`config.mk`:
```
export PLATFORM = asap7
export DESIGN_NAME = ram_arbiter
export DESIGN_NICKNAME = d
export VERILOG_FILES = /design/src/rtl/ram_arbiter_pkg.sv /design/src/rtl/ram_arbiter_rr_pick2.sv /design/src/rtl/ram_arbiter.sv
export SDC_FILE = /design/constraint.sdc
export NUM_CORES = 1
export LEC_CHECK = 0
export ABC_AREA = 0
export BUFFER_PORTS_ARGS = -buffer_cell BUFx2_ASAP7_75t_R
export CAP_MARGIN = 20
export CORE_MARGIN = 1.2
export CORE_UTILIZATION = 57
export CORNER = BC
export DETAILED_ROUTE_END_ITERATION = 8
export PLACE_DENSITY_LB_ADDON = 0.08
export SKIP_CTS_REPAIR_TIMING = 1
export SLEW_MARGIN = 20
export SYNTH_ARGS = -nofsm -noshare
export SYNTH_HDL_FRONTEND = slang
export SYNTH_SLANG_ARGS = --single-unit
```
`constraint.sdc`:
```
# times in ps, capacitances in fF
create_clock -name clk -period 545 [get_ports clk]
set_input_delay 109 -clock clk [delete_from_list [all_inputs] [get_ports clk]]
set_output_delay 109 -clock clk [all_outputs]
set_load 10 [all_outputs]
```
`src/rtl/ram_arbiter_pkg.sv`:
```
// ram_arbiter_pkg: shared state encoding, port ids and abort data for the RAM arbiter
package ram_arbiter_pkg;

    typedef enum logic [1:0] {
        S_IDLE  = 2'd0,
        S_READ  = 2'd1,
        S_WRITE = 2'd2,
        S_RESP  = 2'd3
    } arb_state_e;

    localparam logic        PORT_CPU   = 1'b0;
    localparam logic        PORT_VID   = 1'b1;
    localparam logic [31:0] ABORT_DATA = 32'hFFFF_FFFF;

endpackage

```
`src/rtl/ram_arbiter_rr_pick2.sv`:
```
// rr_pick2: two-way picker, urgent video first, otherwise round robin against the last grant
module rr_pick2
    import ram_arbiter_pkg::*;
(
    input  logic cpu_req_i,
    input  logic vid_req_i,
    input  logic vid_urgent_i,
    input  logic last_i,
    output logic valid_o,
    output logic pick_o
);

    assign valid_o = cpu_req_i | vid_req_i;
    assign pick_o  = (vid_req_i && (vid_urgent_i || !cpu_req_i || last_i == PORT_CPU)) ? PORT_VID : PORT_CPU;

endmodule

```
`src/rtl/ram_arbiter.sv`:
```
// ram_arbiter: shares one RAM controller between a CPU and a video port, one transaction at a time
module ram_arbiter
    import ram_arbiter_pkg::*;
#(
    parameter int TIMEOUT_CYCLES = 1023
) (
    input  logic        clk,
    input  logic        rst_n,
    input  logic        cpu_req,
    input  logic        cpu_wr,
    input  logic [29:0] cpu_address,
    input  logic [31:0] cpu_wr_data,
    input  logic [3:0]  cpu_wr_mask,
    output logic [31:0] cpu_rd_data,
    output logic        cpu_done,
    output logic        cpu_err,
    input  logic        vid_req,
    input  logic        vid_wr,
    input  logic [29:0] vid_address,
    input  logic [31:0] vid_wr_data,
    input  logic [3:0]  vid_wr_mask,
    output logic [31:0] vid_rd_data,
    output logic        vid_done,
    output logic        vid_err,
    input  logic        vid_urgent,
    output logic [29:0] ram_address,
    output logic        ram_wr_enable,
    output logic        ram_rd_enable,
    output logic [31:0] ram_wr_data,
    output logic [3:0]  ram_wr_mask,
    input  logic        ram_wr_ack,
    input  logic        ram_rd_valid,
    input  logic [31:0] ram_rd_data,
    output logic [1:0]  arb_state
);

    localparam logic [15:0] TMO = 16'(TIMEOUT_CYCLES);

    arb_state_e  state_q;
    logic        id_q, last_q, rd_en_q, wr_en_q, done_q, err_q;
    logic [29:0] addr_q;
    logic [31:0] wdata_q, cpu_rd_q, vid_rd_q;
    logic [3:0]  mask_q;
    logic [15:0] cnt_q, cnt_d;
    logic        pick_valid, pick, hit;
    logic [31:0] rd_word;

    rr_pick2 u_pick (
        .cpu_req_i    (cpu_req),
        .vid_req_i    (vid_req),
        .vid_urgent_i (vid_urgent),
        .last_i       (last_q),
        .valid_o      (pick_valid),
        .pick_o       (pick)
    );

    assign cnt_d   = cnt_q + 16'd1;
    assign hit     = cnt_d == TMO;
    assign rd_word = ram_rd_valid ? ram_rd_data : ABORT_DATA;

    // Arbitration FSM: grant in IDLE, hold enables until response or timeout, one-cycle RESP
    always_ff @(posedge clk or negedge rst_n) begin
        if (!rst_n) begin
            state_q  <= S_IDLE;
            id_q     <= PORT_CPU;
            last_q   <= PORT_VID;
            rd_en_q  <= 1'b0;
            wr_en_q  <= 1'b0;
            done_q   <= 1'b0;
            err_q    <= 1'b0;
            addr_q   <= '0;
            wdata_q  <= '0;
            mask_q   <= '0;
            cpu_rd_q <= '0;
            vid_rd_q <= '0;
            cnt_q    <= '0;
        end else begin
            done_q <= 1'b0;
            err_q  <= 1'b0;
            case (state_q)
                S_IDLE: if (pick_valid) begin
                    id_q    <= pick;
                    addr_q  <= pick ? vid_address : cpu_address;
                    wdata_q <= pick ? vid_wr_data : cpu_wr_data;
                    mask_q  <= pick ? vid_wr_mask : cpu_wr_mask;
                    wr_en_q <= pick ? vid_wr : cpu_wr;
                    rd_en_q <= pick ? !vid_wr : !cpu_wr;
                    cnt_q   <= '0;
                    state_q <= (pick ? vid_wr : cpu_wr) ? S_WRITE : S_READ;
                end
                S_READ: if (ram_rd_valid || hit) begin
                    rd_en_q <= 1'b0;
                    done_q  <= 1'b1;
                    err_q   <= !ram_rd_valid;
                    state_q <= S_RESP;
                    if (id_q == PORT_VID) vid_rd_q <= rd_word;
                    else cpu_rd_q <= rd_word;
                end else begin
                    cnt_q <= cnt_d;
                end
                S_WRITE: if (ram_wr_ack || hit) begin
                    wr_en_q <= 1'b0;
                    done_q  <= 1'b1;
                    err_q   <= !ram_wr_ack;
                    state_q <= S_RESP;
                end else begin
                    cnt_q <= cnt_d;
                end
                S_RESP: begin
                    last_q  <= id_q;
                    state_q <= S_IDLE;
                end
            endcase
        end
    end

    assign cpu_done      = done_q && id_q == PORT_CPU;
    assign vid_done      = done_q && id_q == PORT_VID;
    assign cpu_err       = err_q && id_q == PORT_CPU;
    assign vid_err       = err_q && id_q == PORT_VID;
    assign cpu_rd_data   = cpu_rd_q;
    assign vid_rd_data   = vid_rd_q;
    assign ram_address   = addr_q;
    assign ram_wr_data   = wdata_q;
    assign ram_wr_mask   = mask_q;
    assign ram_rd_enable = rd_en_q;
    assign ram_wr_enable = wr_en_q;
    assign arb_state     = state_q;

endmodule

```
==> qor.csv, run 1 <==
stage,metric,value,unit
status,status,"complete, no violations",
finish,final_cells,1507,
grt,grt_overflow_total,0,
place,hpwl,2390,um
synthesis,yosysTopAreaCellShare,46.0,%
grt,grt_pass1_vias,9273,
synthesis,ys_ff_latch,154,
sta,fin_skew,4.22,ps
detailed_routing,ant_nets,0,
detailed_routing,avgRoutedWirePerCell,2.07,um
detailed_routing,dr.pass1.iters,4,
synthesis,synth_area_leaders,"DFFASRHQNx1, AOI21x1, INVx1",
synthesis,synth_cell_type_count,35,
clock_tree,clk_pin_slew,13,ps
grt,grt_max_degree,69,
clock_tree,clk_path_buf_depth,2,
finish,syn2layout_area_growth,26.8,%
floorplan,io_pins,311,
synthesis,netlist_instances,962,
sta,finalHoldViolCount,0,
setup_path,crit_path_end_kind,flip-flop,
detailed_routing,wl_m3,1450,um
synthesis,synth_common_cells,"INVx1, DFFASRHQNx1, AOI21x1",
setup_path,cp-start-kind,flip-flop,
floorplan,die_x,17.3,um
synthesis,syn_avg_cell_area,0.132,um2
grt,grt_usage,12.4,%
synthesis,ys_seq_area_share,46.0,%
setup_path,path_max_fanout,22,
floorplan,dieArea,300,um2
detailed_routing,wirelength,3130,um
detailed_routing,detail_route.wirelength.m2,1020,um
sta,setup_viol_count_final,0,
place,routabilityCongestion,0.576,
detailed_routing,drtIter0Drc,235,
synthesis,yosysTopAreaCell,DFFASRHQNx1,
sta,period_share,72.4,%
clock_tree,cts_buffers,17,
finish,fin_util,74.3,%
floorplan,start_util,58.6,%
setup_path,crit_required,600,ps
clock_tree,cts_sinks,154,
place,placed_cells,1475,
sta,min_period,394,ps
sta,tightest_slew,168,ps
synthesis,synth_most_common_cell,INVx1,
sta,hold_slack,39.2,ps
place,io_buffers,310,
floorplan,coreArea,217,um2
power,irDropWorstVdd,0.00575,V
synthesis,ys_async_sr_fraction,100,%
detailed_routing,drc,0,
sta,fin_setup_tns,0,ps
finish,fillerInstances,1211,
setup_path,cp_data_arrival_time,450,ps
setup_path,critPathMaxStageDelay,59,ps
flow_run,cap_violations,0,
place,preCtsSetupSlack,165,ps
floorplan,fp-row-count,54,
clock_tree,insertion_delay,62,ps
synthesis,syn_area,127,um2
floorplan,die_height,17.3,um
clock_tree,h-tree-depth,4,
finish,drive_gt1_share,35.3,%
detailed_routing,m4_length,424,um
detailed_routing,num_vias,10400,
sta,maxSlewViolCount,0,
detailed_routing,avgViaCountPerCell,6.87,
clock_tree,cts_tree,done,
grt,grt_pass1_wl,4790,um
power,leakage,81.0,nW
setup_path,cp_cell_sequence,OR5x1 > OR4x1 > XNOR2x1 > OA211x2 > AO32x1 > NAND2x1 > BUFx6f > AOI21x1,
setup_path,critPathSlowestCell,OR5x1,
sta,rsz0062_at_grt,false,
sta,max_freq,2540,MHz
power,powerDensity,17800,nW/um2
sta,slew_headroom,47.4,%
setup_path,crit_type,reg2reg,
clock_tree,root_buffer,BUFx4,
finish,layout.nets,1559,
sta,setup_ws,151,ps
setup_path,cp_top_family,simple AND/OR/NAND/NOR gates,
synthesis,synth_warnings,1,
worst_hold_path,min-delay-path-class,reg2reg,
synthesis,synthFlopType,DFFASRHQNx1,
finish,diodes,0,
setup_path,worstPathBufferInverterCount,1,
cells in the final DEF (no fill, tap or decap), drive strengths merged, types with 3 or more instances in the layout:
cell / instances
AOI21: 104
OR5: 3
AO22: 4
OR4: 45
AND4: 38
AND2: 11
AO211: 3
AO21: 12
NAND2: 76
TIEHI: 154
INV: 269
AO31: 3
DFFASRHQN: 154
OR3: 22
AND3: 5
BUF: 343
OA21: 39
NOR2: 12
XNOR2: 3
OA211: 70
OAI21: 7
AO32: 4
OA31: 5
OR2: 4
worst register-to-register path, stage delays in order (launching register included):
cell	delay, ps
DFFASRHQNx1	58
OR5x1	59
OR4x1	54
XNOR2x1	27
OA211x2	30
AO32x1	43
NAND2x1	58
BUFx6f	35
AOI21x1	22
per-stage QoR:
step / power, mW / area, um2
after floorplan: 2.15 / 134
after global placement: 2.47 / 155
after detailed placement: 2.48 / 156
after CTS: 2.87 / 161
after global routing: 2.94 / 161
final: 2.87 / 161
final cells by class:
cell class                      instances  area (um2)  area share [%]
Tap cell                              108        3.15            1.96
Clock buffer                           22        4.14            2.57
Tie cell                              154        6.74            4.19
Multi-Input combinational cell        478        51.6            32.1
Inverter                              260        11.4            7.08
Clock inverter                         10        1.20           0.743
Sequential cell                       154        58.4            36.3
Timing Repair Buffer                  321        24.3            15.1
power breakdown:
group          total (mW)  internal [mW]  switching [mW]
logic                1.60          0.479            1.12
registers           0.870          0.721           0.149
clock network       0.400          0.221           0.179
routing by layer:
layer | track usage (%) | up-vias
M5 | 5.65 | 10
M3 | 23.6 | 915
M6 | 0 | 10
M2 | 27.6 | 5381
M4 | 4.59 | 213
M1 | - | 3822
M7 | 0 | -
flip-flops by register name, indices dropped and copies added, names as in the netlist:
name / cells
last_q: 1
ram_address: 30
ram_rd_enable: 1
done_q: 1
vid_rd_data: 32
ram_wr_enable: 1
cpu_rd_data: 32
cnt_q: 16
ram_wr_data: 32
err_q: 1
ram_wr_mask: 4
arb_state: 2
id_q: 1
path summary, 6_finish.rpt:
| path | start | endpoint | slack, ps | cells past startpoint |
|---|---|---|---|---|
| hold reg to reg | ram_address[16] | ram_address[16] | 39 | 1 |
| setup reg to reg | cnt_q[0] | cpu_rd_data[14] | 151 | 8 |
| setup / recovery | cnt_q[0] | cpu_rd_data[14] | 151 | 8 |
| max in group asynchronous | rst_n | ram_address[25] | 370 | 4 |
| hold / removal | ram_address[16] | ram_address[16] | 39 | 1 |
| min in group asynchronous | rst_n | id_q | 44 | 1 |
cell families (layout without fill, tap and decap cells):
| kind of cell | Yosys count | count (layout) | synth area share, % |
|---|---|---|---|
| xor+xnor | 4 | 4 | 0.517 |
| buf+inv | 329 | 613 | 13.4 |
| flops | 154 | 154 | 46.0 |
| simple gates | 219 | 219 | 16.2 |
| compound gates | 255 | 255 | 23.8 |
| other cells | 1 | 154 | 0.0345 |
Note: power is estimated with default switching activity, not from simulation.
==> run 2: changes to the inputs <==
--- a/config.mk
+++ b/config.mk
@@ -9,7 +9,7 @@
 export BUFFER_PORTS_ARGS = -buffer_cell BUFx2_ASAP7_75t_R
 export CAP_MARGIN = 20
 export CORE_MARGIN = 1.2
-export CORE_UTILIZATION = 57
+export CORE_UTILIZATION = 48
 export CORNER = BC
 export DETAILED_ROUTE_END_ITERATION = 8
 export PLACE_DENSITY_LB_ADDON = 0.08
==> constraint.sdc (replaced) <==
# times in ps, capacitances in fF
create_clock -name clk -period 330 [get_ports clk]
set_input_delay 66 -clock clk [delete_from_list [all_inputs] [get_ports clk]]
set_output_delay 66 -clock clk [all_outputs]
set_load 10 [all_outputs]
==> run 2 against run 1 <==
  * Critical path depth did not move
  * First-iteration DRC count rose by 11%
  * Die area rose by 16%
  * Critical path type unchanged
  * Critical endpoint is now cpu_rd_data[16]
  * Largest cell class unchanged
  * Largest power group unchanged
==> qor.csv, run 2 (synthesis results as in run 1) <==
stage,metric,value,unit,change
grt,grt_util_m3,21.8,%,-1.8 points
finish,syn2layout_area_growth,29.9,%,
floorplan,io_pins,311,,unchanged
floorplan,fp-row-count,59,,+9.3%
setup_path,critPathSlowestCell,DFFASRHQNx1,,
setup_path,critPathMaxStageDelay,52,ps,-6 ps
sta,rsz0062_at_grt,false,,
detailed_routing,avgViaCountPerCell,6.60,,-3.9%
finish,diodes,0,,unchanged
sta,setup_viol_count_final,0,,unchanged
place,hpwl,2520,um,+5.5%
detailed_routing,avgRoutedWirePerCell,2.10,um,+1.1%
detailed_routing,num_vias,10200,,-1.8%
grt,grt_pass1_wl,4910,um,+2.5%
status,status,"complete, no violations",,
power,irDropWorstVdd,0.0117,V,+100%
sta,min_period,305,ps,-89.1 ps
detailed_routing,ant_nets,0,,unchanged
setup_path,crit_path_end_kind,flip-flop,,
finish,finalInstanceArea,165,um2,+2.5%
sta,finalHoldViolCount,0,,unchanged
sta,maxSlewViolCount,0,,unchanged
sta,max_freq,3270,MHz,+29%
floorplan,die_x,18.7,um,+7.7%
floorplan,dieArea,348,um2,+16%
finish,layout.nets,1583,,+1.5%
power,leakage,83.3,nW,+2.8%
sta,fin_skew,6.57,ps,+2.36 ps
clock_tree,clk_path_buf_depth,2,,unchanged
setup_path,path_max_fanout,20,,-9.1%
worst_hold_path,min-delay-path-class,in2async,,
place,dpl_cell_area,158,um2,+1.4%
sta,period_share,92.5,%,+20 points
finish,layout_commonest_cell,BUFx2,,
grt,grt_overflow_total,0,,unchanged
clock_tree,h-tree-depth,4,,unchanged
grt,grt_pass1_vias,9421,,+1.6%
floorplan,start_util,49.2,%,-9.4 points
place,io_buffers,310,,unchanged
detailed_routing,wl_m3,1540,um,+6.3%
finish,final_cell_mix,"BUFx2, INVx1, DFFASRHQNx1, TIEHIx1, AOI21x1",,
floorplan,coreArea,258,um2,+19%
finish,final_cells,1541,,+2.3%
clock_tree,cts_buffers,17,,unchanged
place,placed_cells,1509,,+2.3%
flow_run,cap_violations,0,,unchanged
finish,drive_gt1_share,36.4,%,+1.1 points
clock_tree,cts_sinks,154,,unchanged
clock_tree,insertion_delay,64,ps,+2 ps
clock_tree,cts_tree,done,,
setup_path,crit_required,376,ps,-224 ps
clock_tree,clk_pin_slew,15,ps,+2 ps
setup_path,cp_data_arrival_time,351,ps,-98 ps
power,powerDensity,29000,nW/um2,+63%
detailed_routing,drtIter0Drc,261,,+11%
sta,slew_headroom,38.5,%,-8.9 points
clock_tree,root_buffer,BUFx4,,
grt,gr-usage-m4,3.75,%,-0.84 points
detailed_routing,wirelength,3230,um,+3.4%
place,routabilityCongestion,0.541,,-6.1%
setup_path,worstPathBufferInverterCount,1,,unchanged
floorplan,die_height,18.7,um,+7.7%
place,preCtsSetupSlack,32.2,ps,-133 ps
grt,grt_max_degree,69,,unchanged
detailed_routing,drc,0,,unchanged
sta,tightest_slew,197,ps,+28.6 ps
grt,grt_usage,11.0,%,-1.4 points
sta,fin_setup_tns,0,ps,unchanged
detailed_routing,dr.pass1.iters,4,,unchanged
setup_path,cp-start-kind,flip-flop,,
setup_path,crit_type,reg2reg,,
sta,setup_ws,24.6,ps,-126 ps
sta,hold_slack,6.34,ps,-32.9 ps
detailed_routing,m4_length,357,um,-16%
detailed_routing,detail_route.wirelength.m2,1090,um,+6.4%
setup_path,cp_top_family,simple AND/OR/NAND/NOR gates,,
setup_path,cp_cell_sequence,OR3x1 > OR4x1 > XNOR2x1 > OA211x2 > AO32x1 > BUFx3 > AND4x1 > AOI21x1,,
grt,grt-busiest-layer,M2,,
grt,use_m2,24.1,%,-3.4 points
## run 2: changes by cell type in the layout (fill, tap and decap cells not counted), sizes merged
cell | previous run | this run
INV | 269 | 265
BUF | 343 | 362
CKINVDC | 1 | 10
## run 2: area by class of cell
class                           instances  area (um2)
Fill cell                            1528        93.2
Sequential cell                       154        58.4
Multi-Input combinational cell        478        51.6
Timing Repair Buffer                  345        26.2
Inverter                              260        11.4
Tie cell                              154        6.74
Clock inverter                         15        3.76
Tap cell                              118        3.44
Clock buffer                           17        3.37
## run 2: metrics by stage
stage	power [mW]	utilization [%]
floorplan	3.56	-
global placement	4.12	61.1
detailed placement	4.14	61.1
CTS	4.79	63.9
global route	4.92	63.9
finish	4.77	63.9
## run 2: final timing paths
| kind | startpoint | end | slack, ps | cells past startpoint |
|---|---|---|---|---|
| max in group asynchronous | rst_n | vid_rd_data[19] | 208 | 2 |
| worst max register to register | cnt_q[9] | cpu_rd_data[16] | 25 | 8 |
| worst min-delay path | rst_n | id_q | 6 | 1 |
| worst min register to register | ram_wr_data[24] | ram_wr_data[24] | 39 | 1 |
| min in group clk | vid_req | id_q | 21 | 2 |
| worst max-delay path | cnt_q[9] | cpu_rd_data[16] | 25 | 8 |
## run 2: where the power goes
part / switching (mW) / total (mW) / internal, mW
logic: 1.87 / 2.69 / 0.813
registers: 0.229 / 1.42 / 1.19
clock network: 0.339 / 0.667 / 0.327
total: 2.44 / 4.77 / 2.33
## run 2: layer usage
layer	share of wire, %	up-vias
M1	-	3870
M5	7.7	4
M7	0	-
M2	34	5400
M6	0	2
M4	11	209
M3	48	683
==> run 3: changes to the inputs <==
--- a/config.mk
+++ b/config.mk
@@ -5,7 +5,7 @@
 export SDC_FILE = /design/constraint.sdc
 export NUM_CORES = 1
 export LEC_CHECK = 0
-export ABC_AREA = 0
+export ABC_AREA = 1
 export BUFFER_PORTS_ARGS = -buffer_cell BUFx2_ASAP7_75t_R
 export CAP_MARGIN = 20
 export CORE_MARGIN = 1.2
==> run 3 against run 2 <==
  * Hold slack improved by 4.3 ps
  * Via count down 6.6%
  * Largest cell class unchanged
  * Flip-flop and latch count unchanged
==> qor.csv, run 3 <==
stage,metric,value,unit,change
sta,tightest_slew,174,ps,-22.6 ps
setup_path,r2r-start,cnt_q[0],,
worst_hold_path,min-delay-path-class,in2async,,
place,routabilityCongestion,0.559,,+3.3%
detailed_routing,drc,0,,unchanged
detailed_routing,dr.pass1.iters,3,,-1
detailed_routing,avgRoutedWirePerCell,2.02,um,-3.9%
grt,grt_pass1_wl,4660,um,-5.1%
synthesis,synthFlopType,DFFASRHQNx1,,
synthesis,ys_ff_latch,154,,unchanged
grt,grt_usage,10.6,%,-0.40 points
finish,layout.nets,1551,,-2.0%
place,preCtsSetupSlack,4.92,ps,-27.3 ps
detailed_routing,wirelength,3040,um,-5.9%
setup_path,reg2reg_to,vid_rd_data[11],,
grt,grt_max_degree,68,,-1.4%
finish,final_cell_mix,"BUFx2, INVx1, DFFASRHQNx1, TIEHIx1, OA21x2",,
setup_path,critPathMaxStageDelay,53,ps,about the same
finish,fillerInstances,1478,,-3.3%
clock_tree,clk_path_buf_depth,2,,unchanged
floorplan,fp-row-count,59,,unchanged
detailed_routing,avgViaCountPerCell,6.29,,-4.6%
synthesis,synth_cell_type_count,25,,-29%
setup_path,rrSetupSlack,12,ps,-13 ps
finish,syn2layout_area_growth,30.8,%,
setup_path,worst_path_most_repeated_cell,NOR2x1,,
sta,slew_headroom,45.6,%,+7.1 points
synthesis,yosysTopAreaCellShare,46.8,%,+0.76 points
setup_path,cp-start-kind,flip-flop,,
clock_tree,cts_buffers,17,,unchanged
synthesis,netlist_instances,917,,-4.7%
status,status,"complete, no violations",,
sta,finalHoldViolCount,0,,unchanged
sta,fin_setup_tns,0,ps,unchanged
floorplan,die_x,18.5,um,-0.71%
setup_path,cp_data_arrival_time,365,ps,+14 ps
flow_run,cap_violations,0,,unchanged
place,hpwl,2370,um,-5.8%
grt,grt_overflow_total,0,,unchanged
finish,diodes,0,,unchanged
synthesis,syn_area,125,um2,-1.6%
synthesis,yosysTopAreaCell,DFFASRHQNx1,,
floorplan,dieArea,343,um2,-1.4%
setup_path,r2r_cells,13,,+5
sta,period_share,96.5,%,+4.0 points
clock_tree,clk_pin_slew,15,ps,about the same
clock_tree,cts_sinks,154,,unchanged
clock_tree,h-tree-depth,4,,unchanged
power,powerDensity,28400,nW/um2,-1.9%
floorplan,io_pins,311,,unchanged
setup_path,cp_cell_sequence,NOR2x2 > NAND2x2 > NOR2x2 > XOR2x2 > NOR2x1 > NAND2x1 > NOR2x1 > NAND2x1 > AOI21x1 > NAND2x2 > BUFx6f > NOR2x1 > AOI21x1,,
synthesis,syn_avg_cell_area,0.136,um2,+3.2%
setup_path,crit_type,reg2reg,,
setup_path,critPathSlowestCell,DFFASRHQNx1,,
synthesis,synth_warnings,1,,unchanged
clock_tree,cts_tree,done,,
detailed_routing,drtIter0Drc,156,,-40%
synthesis,synth_common_cells,"INVx1, DFFASRHQNx1, OA21x2",,
power,leakage,85.1,nW,+2.3%
synthesis,ys_async_sr_fraction,100,%,unchanged
synthesis,ys_seq_area_share,46.8,%,+0.76 points
floorplan,die_height,18.5,um,-0.71%
synthesis,synth_area_leaders,"DFFASRHQNx1, OA21x2, NOR2x1",,
detailed_routing,ant_nets,0,,unchanged
floorplan,start_util,48.9,%,-0.31 points
setup_path,path_max_fanout,31,,+55%
sta,min_period,318,ps,+13.0 ps
sta,setup_ws,11.6,ps,-13.0 ps
sta,maxSlewViolCount,0,,unchanged
place,io_buffers,310,,unchanged
power,irDropWorstVdd,0.0118,V,+0.65%
finish,drive_gt1_share,40.3,%,+3.9 points
setup_path,crit_required,377,ps,about the same
finish,layout_commonest_cell,BUFx2,,
clock_tree,insertion_delay,64,ps,about the same
sta,setup_viol_count_final,0,,unchanged
synthesis,synth_most_common_cell,INVx1,,
grt,grt_pass1_vias,9048,,-4.0%
clock_tree,root_buffer,BUFx4,,
detailed_routing,num_vias,9498,,-6.6%
floorplan,coreArea,255,um2,-1.0%
power,finalPower,4.64,mW,-2.8%
setup_path,crit_path_end_kind,flip-flop,,
sta,fin_skew,5.15,ps,-1.43 ps
sta,max_freq,3140,MHz,-4.1%
-- run 3: cell types whose count changed after synthesis, moves of 29 or more --
cell / before / now
NOR2x1: 12 / 101
OR2x2: 4 / 33
AOI21x1: 104 / 70
AND4x1: 38 / 0
OA211x2: 70 / 0
INVx1: 259 / 175
OR4x1: 45 / 0
AO21x1: 12 / 72
NAND2x1: 76 / 41
OA21x2: 39 / 132
-- run 3: power breakdown --
group          internal (mW)  switching [mW]
Sequential              1.15           0.183
Combinational          0.806            1.83
Clock                  0.342           0.328
-- run 3: per-stage QoR --
stage / cell area [um2] / hold WS, ps / instances / utilization (%)
6_report: 163 / 10.6 / 1509 / 64.0
5_1_grt: 163 / 7.96 / 1509 / 64.0
4_1_cts: 163 / 13.8 / 1503 / 63.7
3_5_place_dp: 156 / 39.4 / 1471 / 61.1
3_3_place_gp: 156 / 39.2 / 1471 / 61.1
2_1_floorplan: 132 / 38.1 / 1070 / -
-- run 3: cells by family after synthesis --
logic type,after synthesis,synth area share [%]
simple gates,230,18.0
compound gates,301,25.0
flops,154,46.8
other cells,1,0.0350
buf+inv,226,9.54
xor+xnor,5,0.666
-- run 3: worst max-delay path, delay by kind of cell (launching register included) --
kind | cells | cell delay (ps)
compound gates | 2 | 35
xor+xnor | 1 | 31
simple gates | 9 | 142
flops | 1 | 53
buf+inv | 1 | 27
-- run 3: layout make-up --
type	instances	area [um2]	share of cell area, %
tie	154	6.74	4.12
sequential	154	58.4	35.7
timing repair buffer	340	25.9	15.8
multi-input combinational	536	54.5	33.4
tap	118	3.44	2.11
inverter	175	7.67	4.69
clock buffer	18	3.60	2.20
clock inverter	14	3.18	1.95
-- run 3: per-layer routing --
layer | wire (um) | global-route usage (%)
M7 | 0 | 0
M6 | 0 | 0
M5 | 260 | 5.52
M4 | 307 | 4.09
M3 | 1400 | 20.3
M2 | 1070 | 22.7
-- run 3: how the worst max path moves through the flow --
stage,startpoint,endpoint,cells past startpoint
after global placement,cnt_q[1],vid_rd_data[15],13
after detailed placement,cnt_q[1],vid_rd_data[14],13
after CTS,cnt_q[1],vid_rd_data[14],13
after global routing,cnt_q[1],vid_rd_data[12],13
final,cnt_q[0],vid_rd_data[11],13
after floorplan,cnt_q[1],cpu_rd_data[10],13
